$ cat src/rtl/seq_slt_unit.sv
// Multi-cycle set-less-than / equality unit: A - B computed as A + ~B + 1, CHUNK bits per cycle, LSB chunk first.
// Latency: start accepted at edge k -> done_o high after edge k+NCH; one compare every NCH+1 cycles.
// Backpressure: start_i is only accepted while busy_o=0; requests during busy are dropped, not queued.
module seq_slt_unit #(
    parameter int WIDTH = 16,
    parameter int CHUNK = 4
) (
    input  logic             clk,
    input  logic             rst_n,
    input  logic             start_i,
    input  logic             signed_i,
    input  logic [WIDTH-1:0] a_i,
    input  logic [WIDTH-1:0] b_i,
    output logic             busy_o,
    output logic             done_o,
    output logic             lt_o,
    output logic             eq_o
);

    localparam int NCH = WIDTH / CHUNK;
    localparam int CW  = (NCH > 1) ? $clog2(NCH) : 1;

    // Reject geometries the chunk walk cannot cover exactly.
    generate
        if ((WIDTH % CHUNK) != 0 || WIDTH < 2) begin : g_param_err
            $error("seq_slt_unit: WIDTH must be >= 2 and a multiple of CHUNK");
        end
    endgenerate

    typedef enum logic [0:0] {
        S_IDLE = 1'b0,
        S_RUN  = 1'b1
    } state_t;

    state_t            state_q, state_d;
    logic [CW-1:0]     cnt_q, cnt_d;
    logic              carry_q, carry_d;
    logic              eq_acc_q, eq_acc_d;
    logic              sgn_q, sgn_d;
    logic [WIDTH-1:0]  a_q, a_d;
    // B is stored already inverted so the adder only ever adds.
    logic [WIDTH-1:0]  nb_q, nb_d;
    logic              done_q, done_d;
    logic              lt_q, lt_d;
    logic              eq_q, eq_d;

    logic [CHUNK-1:0]  a_chunk;
    logic [CHUNK-1:0]  nb_chunk;
    logic [CHUNK:0]    sum_full;
    logic              cout;
    logic              s_msb;
    logic              c_into_msb;
    logic              ov;
    logic              chunk_eq;
    logic              last_chunk;

    // Select the operand chunk addressed by the counter (plain mux, no variable part-select).
    always_comb begin
        a_chunk  = '0;
        nb_chunk = '0;
        for (int i = 0; i < NCH; i++) begin
            if (cnt_q == CW'(i)) begin
                a_chunk  = a_q[i*CHUNK +: CHUNK];
                nb_chunk = nb_q[i*CHUNK +: CHUNK];
            end
        end
    end

    // One chunk of A + ~B + carry, plus the flags needed if this is the top chunk.
    always_comb begin
        sum_full   = {1'b0, a_chunk} + {1'b0, nb_chunk} + {{CHUNK{1'b0}}, carry_q};
        cout       = sum_full[CHUNK];
        s_msb      = sum_full[CHUNK-1];
        // Carry into the MSB recovered from the MSB sum bit and its two addends.
        c_into_msb = s_msb ^ a_chunk[CHUNK-1] ^ nb_chunk[CHUNK-1];
        ov         = c_into_msb ^ cout;
        chunk_eq   = (a_chunk == ~nb_chunk);
        last_chunk = (cnt_q == CW'(NCH - 1));
    end

    // Next-state and datapath update: accept in IDLE, walk chunks in RUN, publish result on the last one.
    always_comb begin
        state_d  = state_q;
        cnt_d    = cnt_q;
        carry_d  = carry_q;
        eq_acc_d = eq_acc_q;
        sgn_d    = sgn_q;
        a_d      = a_q;
        nb_d     = nb_q;
        done_d   = 1'b0;
        lt_d     = lt_q;
        eq_d     = eq_q;

        case (state_q)
            S_IDLE: begin
                if (start_i) begin
                    state_d  = S_RUN;
                    a_d      = a_i;
                    nb_d     = ~b_i;
                    sgn_d    = signed_i;
                    carry_d  = 1'b1;
                    cnt_d    = '0;
                    eq_acc_d = 1'b1;
                end
            end
            S_RUN: begin
                carry_d  = cout;
                eq_acc_d = eq_acc_q & chunk_eq;
                cnt_d    = cnt_q + 1'b1;
                if (last_chunk) begin
                    state_d = S_IDLE;
                    cnt_d   = '0;
                    done_d  = 1'b1;
                    // Signed: sign of the difference corrected for overflow. Unsigned: a borrow out means A < B.
                    lt_d    = sgn_q ? (s_msb ^ ov) : ~cout;
                    eq_d    = eq_acc_q & chunk_eq;
                end
            end
            default: begin
                state_d = S_IDLE;
            end
        endcase
    end

    // State and datapath registers; reset clears everything so no input X can leak into results.
    always_ff @(posedge clk or negedge rst_n) begin
        if (!rst_n) begin
            state_q  <= S_IDLE;
            cnt_q    <= '0;
            carry_q  <= 1'b1;
            eq_acc_q <= 1'b0;
            sgn_q    <= 1'b0;
            a_q      <= '0;
            nb_q     <= '0;
            done_q   <= 1'b0;
            lt_q     <= 1'b0;
            eq_q     <= 1'b0;
        end else begin
            state_q  <= state_d;
            cnt_q    <= cnt_d;
            carry_q  <= carry_d;
            eq_acc_q <= eq_acc_d;
            sgn_q    <= sgn_d;
            a_q      <= a_d;
            nb_q     <= nb_d;
            done_q   <= done_d;
            lt_q     <= lt_d;
            eq_q     <= eq_d;
        end
    end

    // Busy is exactly "a compare is in flight".
    always_comb begin
        busy_o = (state_q == S_RUN);
        done_o = done_q;
        lt_o   = lt_q;
        eq_o   = eq_q;
    end

endmodule

$ cat config.mk
export PLATFORM = asap7
export DESIGN_NAME = seq_slt_unit
export DESIGN_NICKNAME = d
export VERILOG_FILES = /design/src/rtl/seq_slt_unit.sv
export SDC_FILE = /design/constraint.sdc
export NUM_CORES = 1
export LEC_CHECK = 0
export BUFFER_PORTS_ARGS = -buffer_cell BUFx3_ASAP7_75t_R
export CORE_UTILIZATION = 30
export CORNER = BC
export DETAILED_ROUTE_END_ITERATION = 10
export PLACE_DENSITY = 0.49
export SETUP_SLACK_MARGIN = 30.0
export SLEW_MARGIN = 5
export SYNTH_ARGS = -nofsm -noshare
export SYNTH_HDL_FRONTEND = slang
export SYNTH_SLANG_ARGS = --single-unit
$ cat constraint.sdc
# times in ps, capacitances in fF
create_clock -name clk -period 500 [get_ports clk]
set_input_delay 75 -clock clk [delete_from_list [all_inputs] [get_ports clk]]
set_output_delay 75 -clock clk [all_outputs]
set_load 1 [all_outputs]
==> results of run 1 <==
[layout make-up]
type / instances / share of cell area [%]
multi-input cells: 139 / 36.3
flip-flops and latches: 41 / 40.4
well taps: 74 / 5.61
clock buffers: 7 / 1.59
inverters: 23 / 2.61
repair buffers: 39 / 8.86
tie cells: 41 / 4.66
[worst max-delay path: stages, from the launching register on]
cell and delay, ps:
DFFASRHQNx1 122, OA211x2 57, OR2x2 20, XNOR2x1 16, OA211x2 29, AO21x1 16
AOI22x1 10
[cells in the mapped netlist, types with 3 or more instances]
| master | count |
|---|---|
| AND2x2 | 3 |
| AND3x1 | 16 |
| AO21x1 | 20 |
| AO21x2 | 3 |
| AOI21x1 | 8 |
| BUFx2 | 11 |
| DFFASRHQNx1 | 41 |
| INVx1 | 23 |
| NAND2x1 | 28 |
| NOR2x1 | 12 |
| OA211x2 | 15 |
| OA21x2 | 13 |
| OAI21x1 | 3 |
| OR3x1 | 4 |
[state kept, by name, indices dropped and copies added (netlist names)]
register / cells
a_q: 16
nb_q: 16
cnt_q: 2
busy_o: 1
carry_q: 1
done_o: 1
eq_acc_q: 1
eq_o: 1
lt_o: 1
sgn_q: 1
[where the power goes]
group          leakage [nW]  switching [mW]  internal, mW  total, mW
clock                 0.413          0.0375        0.0251     0.0626
sequential             4.85          0.0692         0.210      0.279
combinational          13.1           0.157         0.200      0.357
total                  18.3           0.264         0.435      0.699
[per-layer routing]
layer  vias to the layer above  wire length [µm]  track usage (%)
M2                        1156               239             11.2
M7                           -                 0                0
M6                           0                 0                0
M3                          73               296             10.2
M5                           0                26             1.72
M4                          29                37             1.88
M1                         819                 -                -
[logic make-up (layout without fill, tap and decap cells)]
| group | after synthesis | count (layout) |
|---|---|---|
| other | 1 | 41 |
| flip-flops | 41 | 41 |
| XOR/XNOR | 5 | 5 |
| buffers and inverters | 38 | 69 |
| AO/OA/AOI/OAI | 64 | 64 |
| adder cells (fa/ha/maj) | 2 | 2 |
| AND/OR/NAND/NOR | 68 | 68 |
[per-stage QoR]
stage | area, µm² | util [%] | total power [mW] | hold slack [ps]
2_1_floorplan | 33.8 | - | 0.612 | 37.2
3_3_place_gp | 37.9 | 37.0 | 0.643 | 38.5
3_5_place_dp | 37.9 | 37.0 | 0.645 | 39.1
4_1_cts | 38.5 | 37.6 | 0.706 | 39.2
5_1_grt | 38.5 | 37.6 | 0.730 | 39.7
6_report | 38.5 | 37.6 | 0.699 | 38.9
[path summary, 6_finish.rpt]
kind                           from      end  slack, ps  depth (start not counted)
max in group asynchronous     rst_n  carry_q        416                          1
min reg2reg                    lt_o     lt_o         39                          1
max                        cnt_q[1]     lt_o        204                          6
min                            lt_o     lt_o         39                          1
min in group asynchronous     rst_n   done_o         44                          1
max reg2reg                cnt_q[1]     lt_o        204                          6
==> results.sh, run 1 <==
export IMPL_cp_start_kind="flip-flop"
export IMPL_synth_seq_cells=41
export IMPL_core_um2=102
export IMPL_ir_drop_v=0.00408
export IMPL_gr_total_overflow=0
export IMPL_slew_headroom_pct=32.0
export IMPL_portBuffers=39
export IMPL_critPathRequiredTime_ps=526
export IMPL_synth_fa_ha_area_share_pct=0.820
export IMPL_grt_pass1_wl_um=978
export IMPL_fmax_mhz=3380
export IMPL_synthSimpleGateAreaFrac_pct=19.2
export IMPL_ff_latch_area_um2=15.5
export IMPL_drive_gt1_share_pct=30.3
export IMPL_routed_wl_um=600
export IMPL_async_flop_share_pct=100
export IMPL_synth_top_cell_by_area="DFFASRHQNx1"
export IMPL_final_cell_mix="DFFASRHQNx1 (41), TIEHIx1 (41), BUFx3 (39)"
export IMPL_hold_buffers=0
export IMPL_die_w_um=12.3
export IMPL_rsz0062_at_grt="false"
export IMPL_worst_pin_slew_ps=218
export IMPL_firstDrtPassIters=3
export IMPL_clock_latency_ps=38
export IMPL_worstSetupPathType="flip-flop to flip-flop"
export IMPL_drv_slew=0
export IMPL_crit_arrival_ps=321
export IMPL_area_growth_pct=20.3
export IMPL_synth_warnings=1
export IMPL_status="complete, no violations"
export IMPL_drv_cap=0
export IMPL_gp_congestion=0.526
export IMPL_synth_top_area_share_pct=48.6
export IMPL_synth_compound_area_share_pct=21.0
export IMPL_clockRootBuffer="BUFx2"
export IMPL_htree_levels=2
export IMPL_fin_crit_ps=296
export IMPL_synth_comb_area_leader="compound AO/OA/AOI/OAI gates"
export IMPL_fin_tns_setup_ps=0
export IMPL_cts_repair_resize_count=0
export IMPL_hp_class="flip-flop to flip-flop"
export IMPL_synthFlopType="DFFASRHQNx1"
export IMPL_syn_area_um2=32.0
export IMPL_crit_path_end_kind="flip-flop"
export IMPL_min_period_over_period_pct=59.2
export IMPL_fillCellCount=562
export IMPL_multiInputGateArea_um2=14.0
export IMPL_grt_max_degree=42
export IMPL_cts_buffers=5
export IMPL_io_pins=40
export IMPL_yosysSeqAreaShare_pct=48.6
export IMPL_fin_nets=326
export IMPL_cts_buffer_depth=2
export IMPL_p_leak_nw=18.3
export IMPL_dpl_cell_count=357
export IMPL_vias_per_cell=5.71
export IMPL_final_antenna_net_count=0
export IMPL_avgSynthCellArea_um2=0.146
export IMPL_drc_errors=0
export IMPL_dp_slack_ps=212
export IMPL_drtIter0Drc=52
export IMPL_die_y_um=12.3
export IMPL_power_density_nw_per_um2=18200
export IMPL_finalWorstSetupSlack_ps=204
export IMPL_grt_pass1_vias=2036
export IMPL_setup_violations_final=0
export IMPL_cts_tree="built"
export IMPL_critPathMaxFanout=35
export IMPL_yosysUniqueCellTypes=29
export IMPL_cts_sinks=41
export IMPL_cts_setup_buffers=0
export IMPL_num_antenna_cells=0
export IMPL_hpwl_um=447
export IMPL_detail_route_wl_per_cell_um=1.65
export IMPL_grt_total_usage_pct=5.10
export IMPL_clk_pin_slew_ps=25
export IMPL_fin_skew_ps=2.92
export IMPL_synth_xor_xnor_area_share_pct=2.64
export IMPL_hold_viol=0
export IMPL_instances_no_fill=364
export IMPL_synthTopCellsByArea="DFFASRHQNx1 (49%), NAND2x1 (7.7%), AO21x1 (5.5%), OA211x2 (5.5%), AND3x1 (4.4%)"
export IMPL_initial_core_util_pct=31.2
export IMPL_syn_inst=219
export IMPL_vias=2077
export IMPL_core_rowCount=37
export IMPL_dieArea_um2=152
No activity file was read; power rests on OpenSTA's default activity.
==> run 2: changes to the inputs <==
--- a/config.mk
+++ b/config.mk
@@ -5,11 +5,12 @@
 export SDC_FILE = /design/constraint.sdc
 export NUM_CORES = 1
 export LEC_CHECK = 0
+export ABC_AREA = 1
 export BUFFER_PORTS_ARGS = -buffer_cell BUFx3_ASAP7_75t_R
 export CORE_UTILIZATION = 30
 export CORNER = BC
 export DETAILED_ROUTE_END_ITERATION = 10
-export PLACE_DENSITY = 0.49
+export PLACE_DENSITY = 0.5
 export SETUP_SLACK_MARGIN = 30.0
 export SLEW_MARGIN = 5
 export SYNTH_ARGS = -nofsm -noshare
==> constraint.sdc (replaced) <==
# times in ps, capacitances in fF
create_clock -name clk -period 250 [get_ports clk]
set_input_delay 37.5 -clock clk [delete_from_list [all_inputs] [get_ports clk]]
set_output_delay 37.5 -clock clk [all_outputs]
set_load 1 [all_outputs]
==> results.sh, run 2 <==
export IMPL_mostFrequentLayoutCell="BUFx3"
export IMPL_fin_area_um2=41.3
export IMPL_gp_congestion=0.518
export IMPL_min_period_over_period_pct=85.2
export IMPL_fin_crit_ps=213
export IMPL_synth_top_area_share_pct=47.0
export IMPL_crit_path_end_kind="flip-flop"
export IMPL_vias_per_cell=5.52
export IMPL_fin_tns_setup_ps=0
export IMPL_cts_buffer_depth=2
export IMPL_firstDrtPassIters=2
export IMPL_clk_pin_slew_ps=26
export IMPL_p_leak_nw=19.0
export IMPL_io_pins=40
export IMPL_clockRootBuffer="BUFx2"
export IMPL_cts_buffers=5
export IMPL_yosysSeqAreaShare_pct=47.0
export IMPL_fin_util_pct=38.7
export IMPL_setup_violations_final=0
export IMPL_ir_drop_v=0.00965
export IMPL_clock_latency_ps=39
export IMPL_synthFlopType="DFFASRHQNx1"
export IMPL_drc_errors=0
export IMPL_synthSimpleGateAreaFrac_pct=27.6
export IMPL_yosysUniqueCellTypes=24
export IMPL_r2r_start="cnt_q[0]"
export IMPL_dieArea_um2=156
export IMPL_reg_top3="a_q: 16 flops, nb_q: 16 flops, cnt_q: 2 flops"
export IMPL_cts_sinks=41
export IMPL_avgSynthCellArea_um2=0.151
export IMPL_synth_xor_xnor_area_share_pct=1.01
export IMPL_worst_pin_slew_ps=121
export IMPL_cp_start_kind="flip-flop"
export IMPL_area_growth_pct=25.1
export IMPL_async_flop_share_pct=100
export IMPL_placed_cell_area_um2=39.7
export IMPL_p_total_mw=1.58
export IMPL_die_w_um=12.5
export IMPL_grt_pass1_vias=2133
export IMPL_finalWorstSetupSlack_ps=37.1
export IMPL_final_cell_mix="BUFx3 (50), NOR2x1 (41), DFFASRHQNx1 (41), TIEHIx1 (41), AOI21x1 (21)"
export IMPL_syn_inst=219
export IMPL_synth_top_cell_by_area="DFFASRHQNx1"
export IMPL_synth_comb_area_leader="simple AND/OR/NAND/NOR gates"
export IMPL_gr_total_overflow=0
export IMPL_drtIter0Drc=40
export IMPL_grt_max_degree=42
export IMPL_grt_pass1_wl_mm=1.01
export IMPL_dp_slack_ps=27.7
export IMPL_r2r_slack_ps=37
export IMPL_portBuffers=39
export IMPL_synth_seq_cells=41
export IMPL_grt_total_usage_pct=5.26
export IMPL_hp_class="input port to async pin"
export IMPL_hpwl_um=473
export IMPL_drv_slew=0
export IMPL_htree_levels=2
export IMPL_core_um2=107
export IMPL_power_density_nw_per_um2=38300
export IMPL_synth_compound_area_share_pct=18.6
export IMPL_hold_viol=0
export IMPL_fin_skew_ps=3.34
export IMPL_detail_route_wl_per_cell_um=1.61
export IMPL_critPathMaxFanout=12
export IMPL_fmax_mhz=4700
export IMPL_worstReg2RegEnd="lt_o"
export IMPL_critPathRequiredTime_ps=276
export IMPL_synthTopCellsByCount="DFFASRHQNx1 (41), NOR2x1 (41), AOI21x1 (21), AO21x1 (19), NAND2x1 (18)"
export IMPL_core_rowCount=38
export IMPL_vias=2113
export IMPL_status="complete, no violations"
export IMPL_synth_fa_ha_area_share_pct=0
export IMPL_synth_warnings=1
export IMPL_final_antenna_net_count=0
export IMPL_die_y_um=12.5
export IMPL_routed_wl_um=615
export IMPL_cts_tree="built"
export IMPL_rsz0062_at_grt="true"
export IMPL_crit_arrival_ps=239
export IMPL_fin_nets=343
export IMPL_synthTopCellsByArea="DFFASRHQNx1 (47%), NOR2x1 (11%), AOI21x1 (7.4%), NOR3x1 (5.3%), AO21x1 (5.0%)"
export IMPL_worstSetupPathType="flip-flop to flip-flop"
export IMPL_num_antenna_cells=0
export IMPL_drv_cap=0
export IMPL_slew_headroom_pct=62.2
export IMPL_initial_core_util_pct=30.9
export IMPL_reg2reg_depth=11
export IMPL_syn_area_um2=33.1
export IMPL_hold_buffers=0
export IMPL_drive_gt1_share_pct=24.1
-- run 2: cell types whose count changed after synthesis, sizes merged, moves of 9 or more --
| cell | change |
|---|---|
| NOR2 | +28 |
| NAND2 | -9 |
| OA21 | -11 |
| OA211 | -15 |
| AOI21 | +13 |
| NOR3 | +11 |
| INV | -11 |
-- run 2: worst max-delay path by stage --
stage               slack, ps     start    to
global placement           29  cnt_q[1]  lt_o
finish                     37  cnt_q[0]  lt_o
CTS                        30  cnt_q[0]  lt_o
global route               29  cnt_q[0]  lt_o
floorplan                  54  cnt_q[0]  lt_o
detailed placement         28  cnt_q[1]  lt_o
-- run 2: stage by stage --
stage	hold WS (ps)	cells
finish	6.72	383
global route	3.11	383
CTS	5.00	376
detailed placement	40.7	366
global placement	40.2	366
floorplan	11.7	259
-- run 2: final cells by class --
type,instances,area (µm²)
repair buffers,53,4.87
well taps,76,2.22
tie cells,41,1.79
inverters,12,0.627
fillers,544,65.6
multi-input cells,153,15.7
clock buffers,7,0.612
flip-flops and latches,41,15.5
-- run 2: where the power goes --
part	switching (mW)	internal [mW]	total, mW
clock	0.0759	0.0501	0.126
sequential	0.115	0.426	0.541
combinational	0.516	0.399	0.916
total	0.707	0.875	1.58
-- run 2: layer usage --
layer,routed length (µm),track usage (%),up-vias,part of all wire (%)
M1,-,-,853,-
M2,257,11.8,1152,42
M3,292,10.2,80,47
M4,32,1.75,28,5.2
M5,32,2.17,0,5.2
M6,0,0,0,0
M7,0,0,-,0
-- run 2: cells by family after synthesis --
kind of cell	Yosys count
simple gates	93
compound gates	57
flops	41
buf+inv	25
xor+xnor	2
other cells	1
-- run 2: timing repair --
action | CTS | global route
pin swaps | 2 | 2
resized for setup | 0 | 1
cloned | 1 | 0
setup buffers | 2 | 7
setup endpoints to repair | 4 | 3
-- run 2: worst max-delay path: stages, from the launching register on --
cell and delay, ps:
DFFASRHQNx1 45, BUFx10 22, NOR2x2 18, BUFx3 18, NAND2x1 9, OAI21x1 13
XOR2x2 23, NAND2x2 10, INVx2 8, NAND2x1 11, AOI21x1 9, OAI21x1 10
==> run 3: changes to the inputs <==
--- a/config.mk
+++ b/config.mk
@@ -5,7 +5,6 @@
 export SDC_FILE = /design/constraint.sdc
 export NUM_CORES = 1
 export LEC_CHECK = 0
-export ABC_AREA = 1
 export BUFFER_PORTS_ARGS = -buffer_cell BUFx3_ASAP7_75t_R
 export CORE_UTILIZATION = 30
 export CORNER = BC
==> results.sh, run 3 (synthesis gave the netlist of run 1 again) <==
export IMPL_hold_viol=0
export IMPL_final_antenna_net_count=0
export IMPL_core_rowCount=37
export IMPL_fin_nets=331
export IMPL_grt_pass1_vias=2037
export IMPL_drc_errors=0
export IMPL_min_period_over_period_pct=86.7
export IMPL_crit_family="compound AO/OA/AOI/OAI gates"
export IMPL_vias_per_cell=5.67
export IMPL_drv_slew=0
export IMPL_cp_cell_sequence="BUFx4 -> NOR2x1 -> AO21x1 -> AO21x2 -> XOR2x2 -> AND5x1 -> AO21x2"
export IMPL_critPathMaxStageDelay_ps=49
export IMPL_crit_arrival_ps=244
export IMPL_die_w_um=12.3
export IMPL_cts_buffers=5
export IMPL_fmax_mhz=4610
export IMPL_critPathMaxFanout=17
export IMPL_crit_slowest_cell="DFFASRHQNx1"
export IMPL_critPathRequiredTime_ps=277
export IMPL_die_y_um=12.3
export IMPL_fin_crit_ps=217
export IMPL_crit_path_end_kind="flip-flop"
export IMPL_clockPowerShare_pct=8.5
export IMPL_htree_levels=2
export IMPL_power_internal_mw=0.873
export IMPL_r2r_slack_ps=33
export IMPL_cts_sinks=41
export IMPL_final_cell_mix="BUFx3 (42), DFFASRHQNx1 (41), TIEHIx1 (41)"
export IMPL_worst_pin_slew_ps=101
export IMPL_swShare_pct=38.3
export IMPL_grt_pass1_wl_um=976
export IMPL_num_antenna_cells=0
export IMPL_power_density_nw_per_um2=36200
export IMPL_core_um2=102
export IMPL_mostFrequentLayoutCell="BUFx3"
export IMPL_cts_tree="built"
export IMPL_slew_headroom_pct=68.3
export IMPL_ir_drop_v=0.00820
export IMPL_io_pins=40
export IMPL_firstDrtPassIters=2
export IMPL_initial_core_util_pct=31.2
export IMPL_worstSetupPathType="flip-flop to flip-flop"
export IMPL_cpMostUsedCell="AO21x2"
export IMPL_clk_pin_slew_ps=27
export IMPL_gp_congestion=0.509
export IMPL_cts_buffer_depth=2
export IMPL_power_frac_comb_pct=56.0
export IMPL_gr_total_overflow=0
export IMPL_wl_m2_um=256
export IMPL_vias=2098
export IMPL_grt_total_usage_pct=5.13
export IMPL_seq_power_share_pct=35.5
export IMPL_dieArea_um2=152
export IMPL_clock_latency_ps=39
export IMPL_drtIter0Drc=44
export IMPL_routed_wl_um=618
export IMPL_hpwl_um=455
export IMPL_drv_cap=0
export IMPL_worst_path_buf_inv=1
export IMPL_fin_tns_setup_ps=0
export IMPL_hp_class="input port to flip-flop"
export IMPL_power_switching_mw=0.541
export IMPL_p_total_mw=1.41
export IMPL_rsz0062_at_grt="true"
export IMPL_wl_m3_um=305
export IMPL_detail_route_wl_per_cell_um=1.67
export IMPL_cts_setup_buffers=0
export IMPL_portBuffers=39
export IMPL_status="complete, no violations"
export IMPL_grt_max_degree=42
export IMPL_cp_start_kind="flip-flop"
export IMPL_area_growth_pct=22.0
export IMPL_reg_top3="a_q: 16 flops, nb_q: 16 flops, cnt_q: 2 flops"
export IMPL_fin_skew_ps=3.37
export IMPL_setup_violations_final=0
export IMPL_dr_wl_m4_um=34
export IMPL_clockRootBuffer="BUFx2"
export IMPL_p_leak_nw=18.8
export IMPL_drive_gt1_share_pct=31.8
[run 3: changes by cell type in the layout (fill, tap and decap cells not counted), sizes merged, moves of 8 or more]
cell,change
AOI21,-13
BUF,-8
INV,+11
NAND2,+8
NOR2,-28
NOR3,-11
OA21,+11
OA211,+15
OAI21,-8
[run 3: power by group through the flow]
stage	registers (mW)	logic, mW	clock network [mW]
5_1_grt	0.509	0.832	0.131
3_3_place_gp	0.511	0.782	0
2_1_floorplan	0.494	0.730	0
6_report	0.501	0.791	0.121
3_5_place_dp	0.511	0.785	0
4_1_cts	0.502	0.788	0.124
[run 3: routing by layer]
layer	track usage, %	vias to the layer above	part of all wire, %
M7	0	-	0
M4	1.96	26	5.5
M2	11.3	1171	41
M5	1.48	0	3.4
M3	10.4	71	49
M6	0	0	0
M1	-	830	-
[run 3: per-stage QoR]
stage	instance area [µm²]	worst slack, ps	hold WS (ps)	std cells	utilization [%]
after floorplan	33.8	39.8	11.7	259	-
after global placement	38.3	37.5	39.8	361	37.4
after detailed placement	38.3	36.3	39.8	361	37.4
after CTS	38.9	32.5	6.05	369	37.9
after global routing	39.0	29.7	3.82	370	38.1
final	39.0	33.1	6.88	370	38.1
[run 3: path summary, 6_finish.rpt]
path | cells past startpoint | from | end
min in group asynchronous | 1 | rst_n | done_o
setup / recovery | 7 | cnt_q[1] | eq_o
hold reg to reg | 1 | lt_o | lt_o
max in group asynchronous | 1 | rst_n | carry_q
setup reg to reg | 7 | cnt_q[1] | eq_o
hold / removal | 2 | a_i[9] | a_q[9]
[run 3: layout make-up]
type,count,area (µm²)
Sequential cell,41,15.5
Fill cell,571,63.5
Clock buffer,8,0.583
Multi-Input combinational cell,139,14.0
Inverter,23,1.01
Tap cell,74,2.16
Tie cell,41,1.79
Timing Repair Buffer,44,3.98
[run 3: repair_timing]
item / CTS / global route
gates resized for setup: 0 / 1
hold buffers: 0 / 0
endpoints found under the setup margin: 0 / 3
[run 3: worst register-to-register path: cells and delay by family (launching register included)]
family	cells	stage delay, ps
xor+xnor	1	25
flops	1	49
simple gates	2	46
compound gates	3	53
buf+inv	1	33
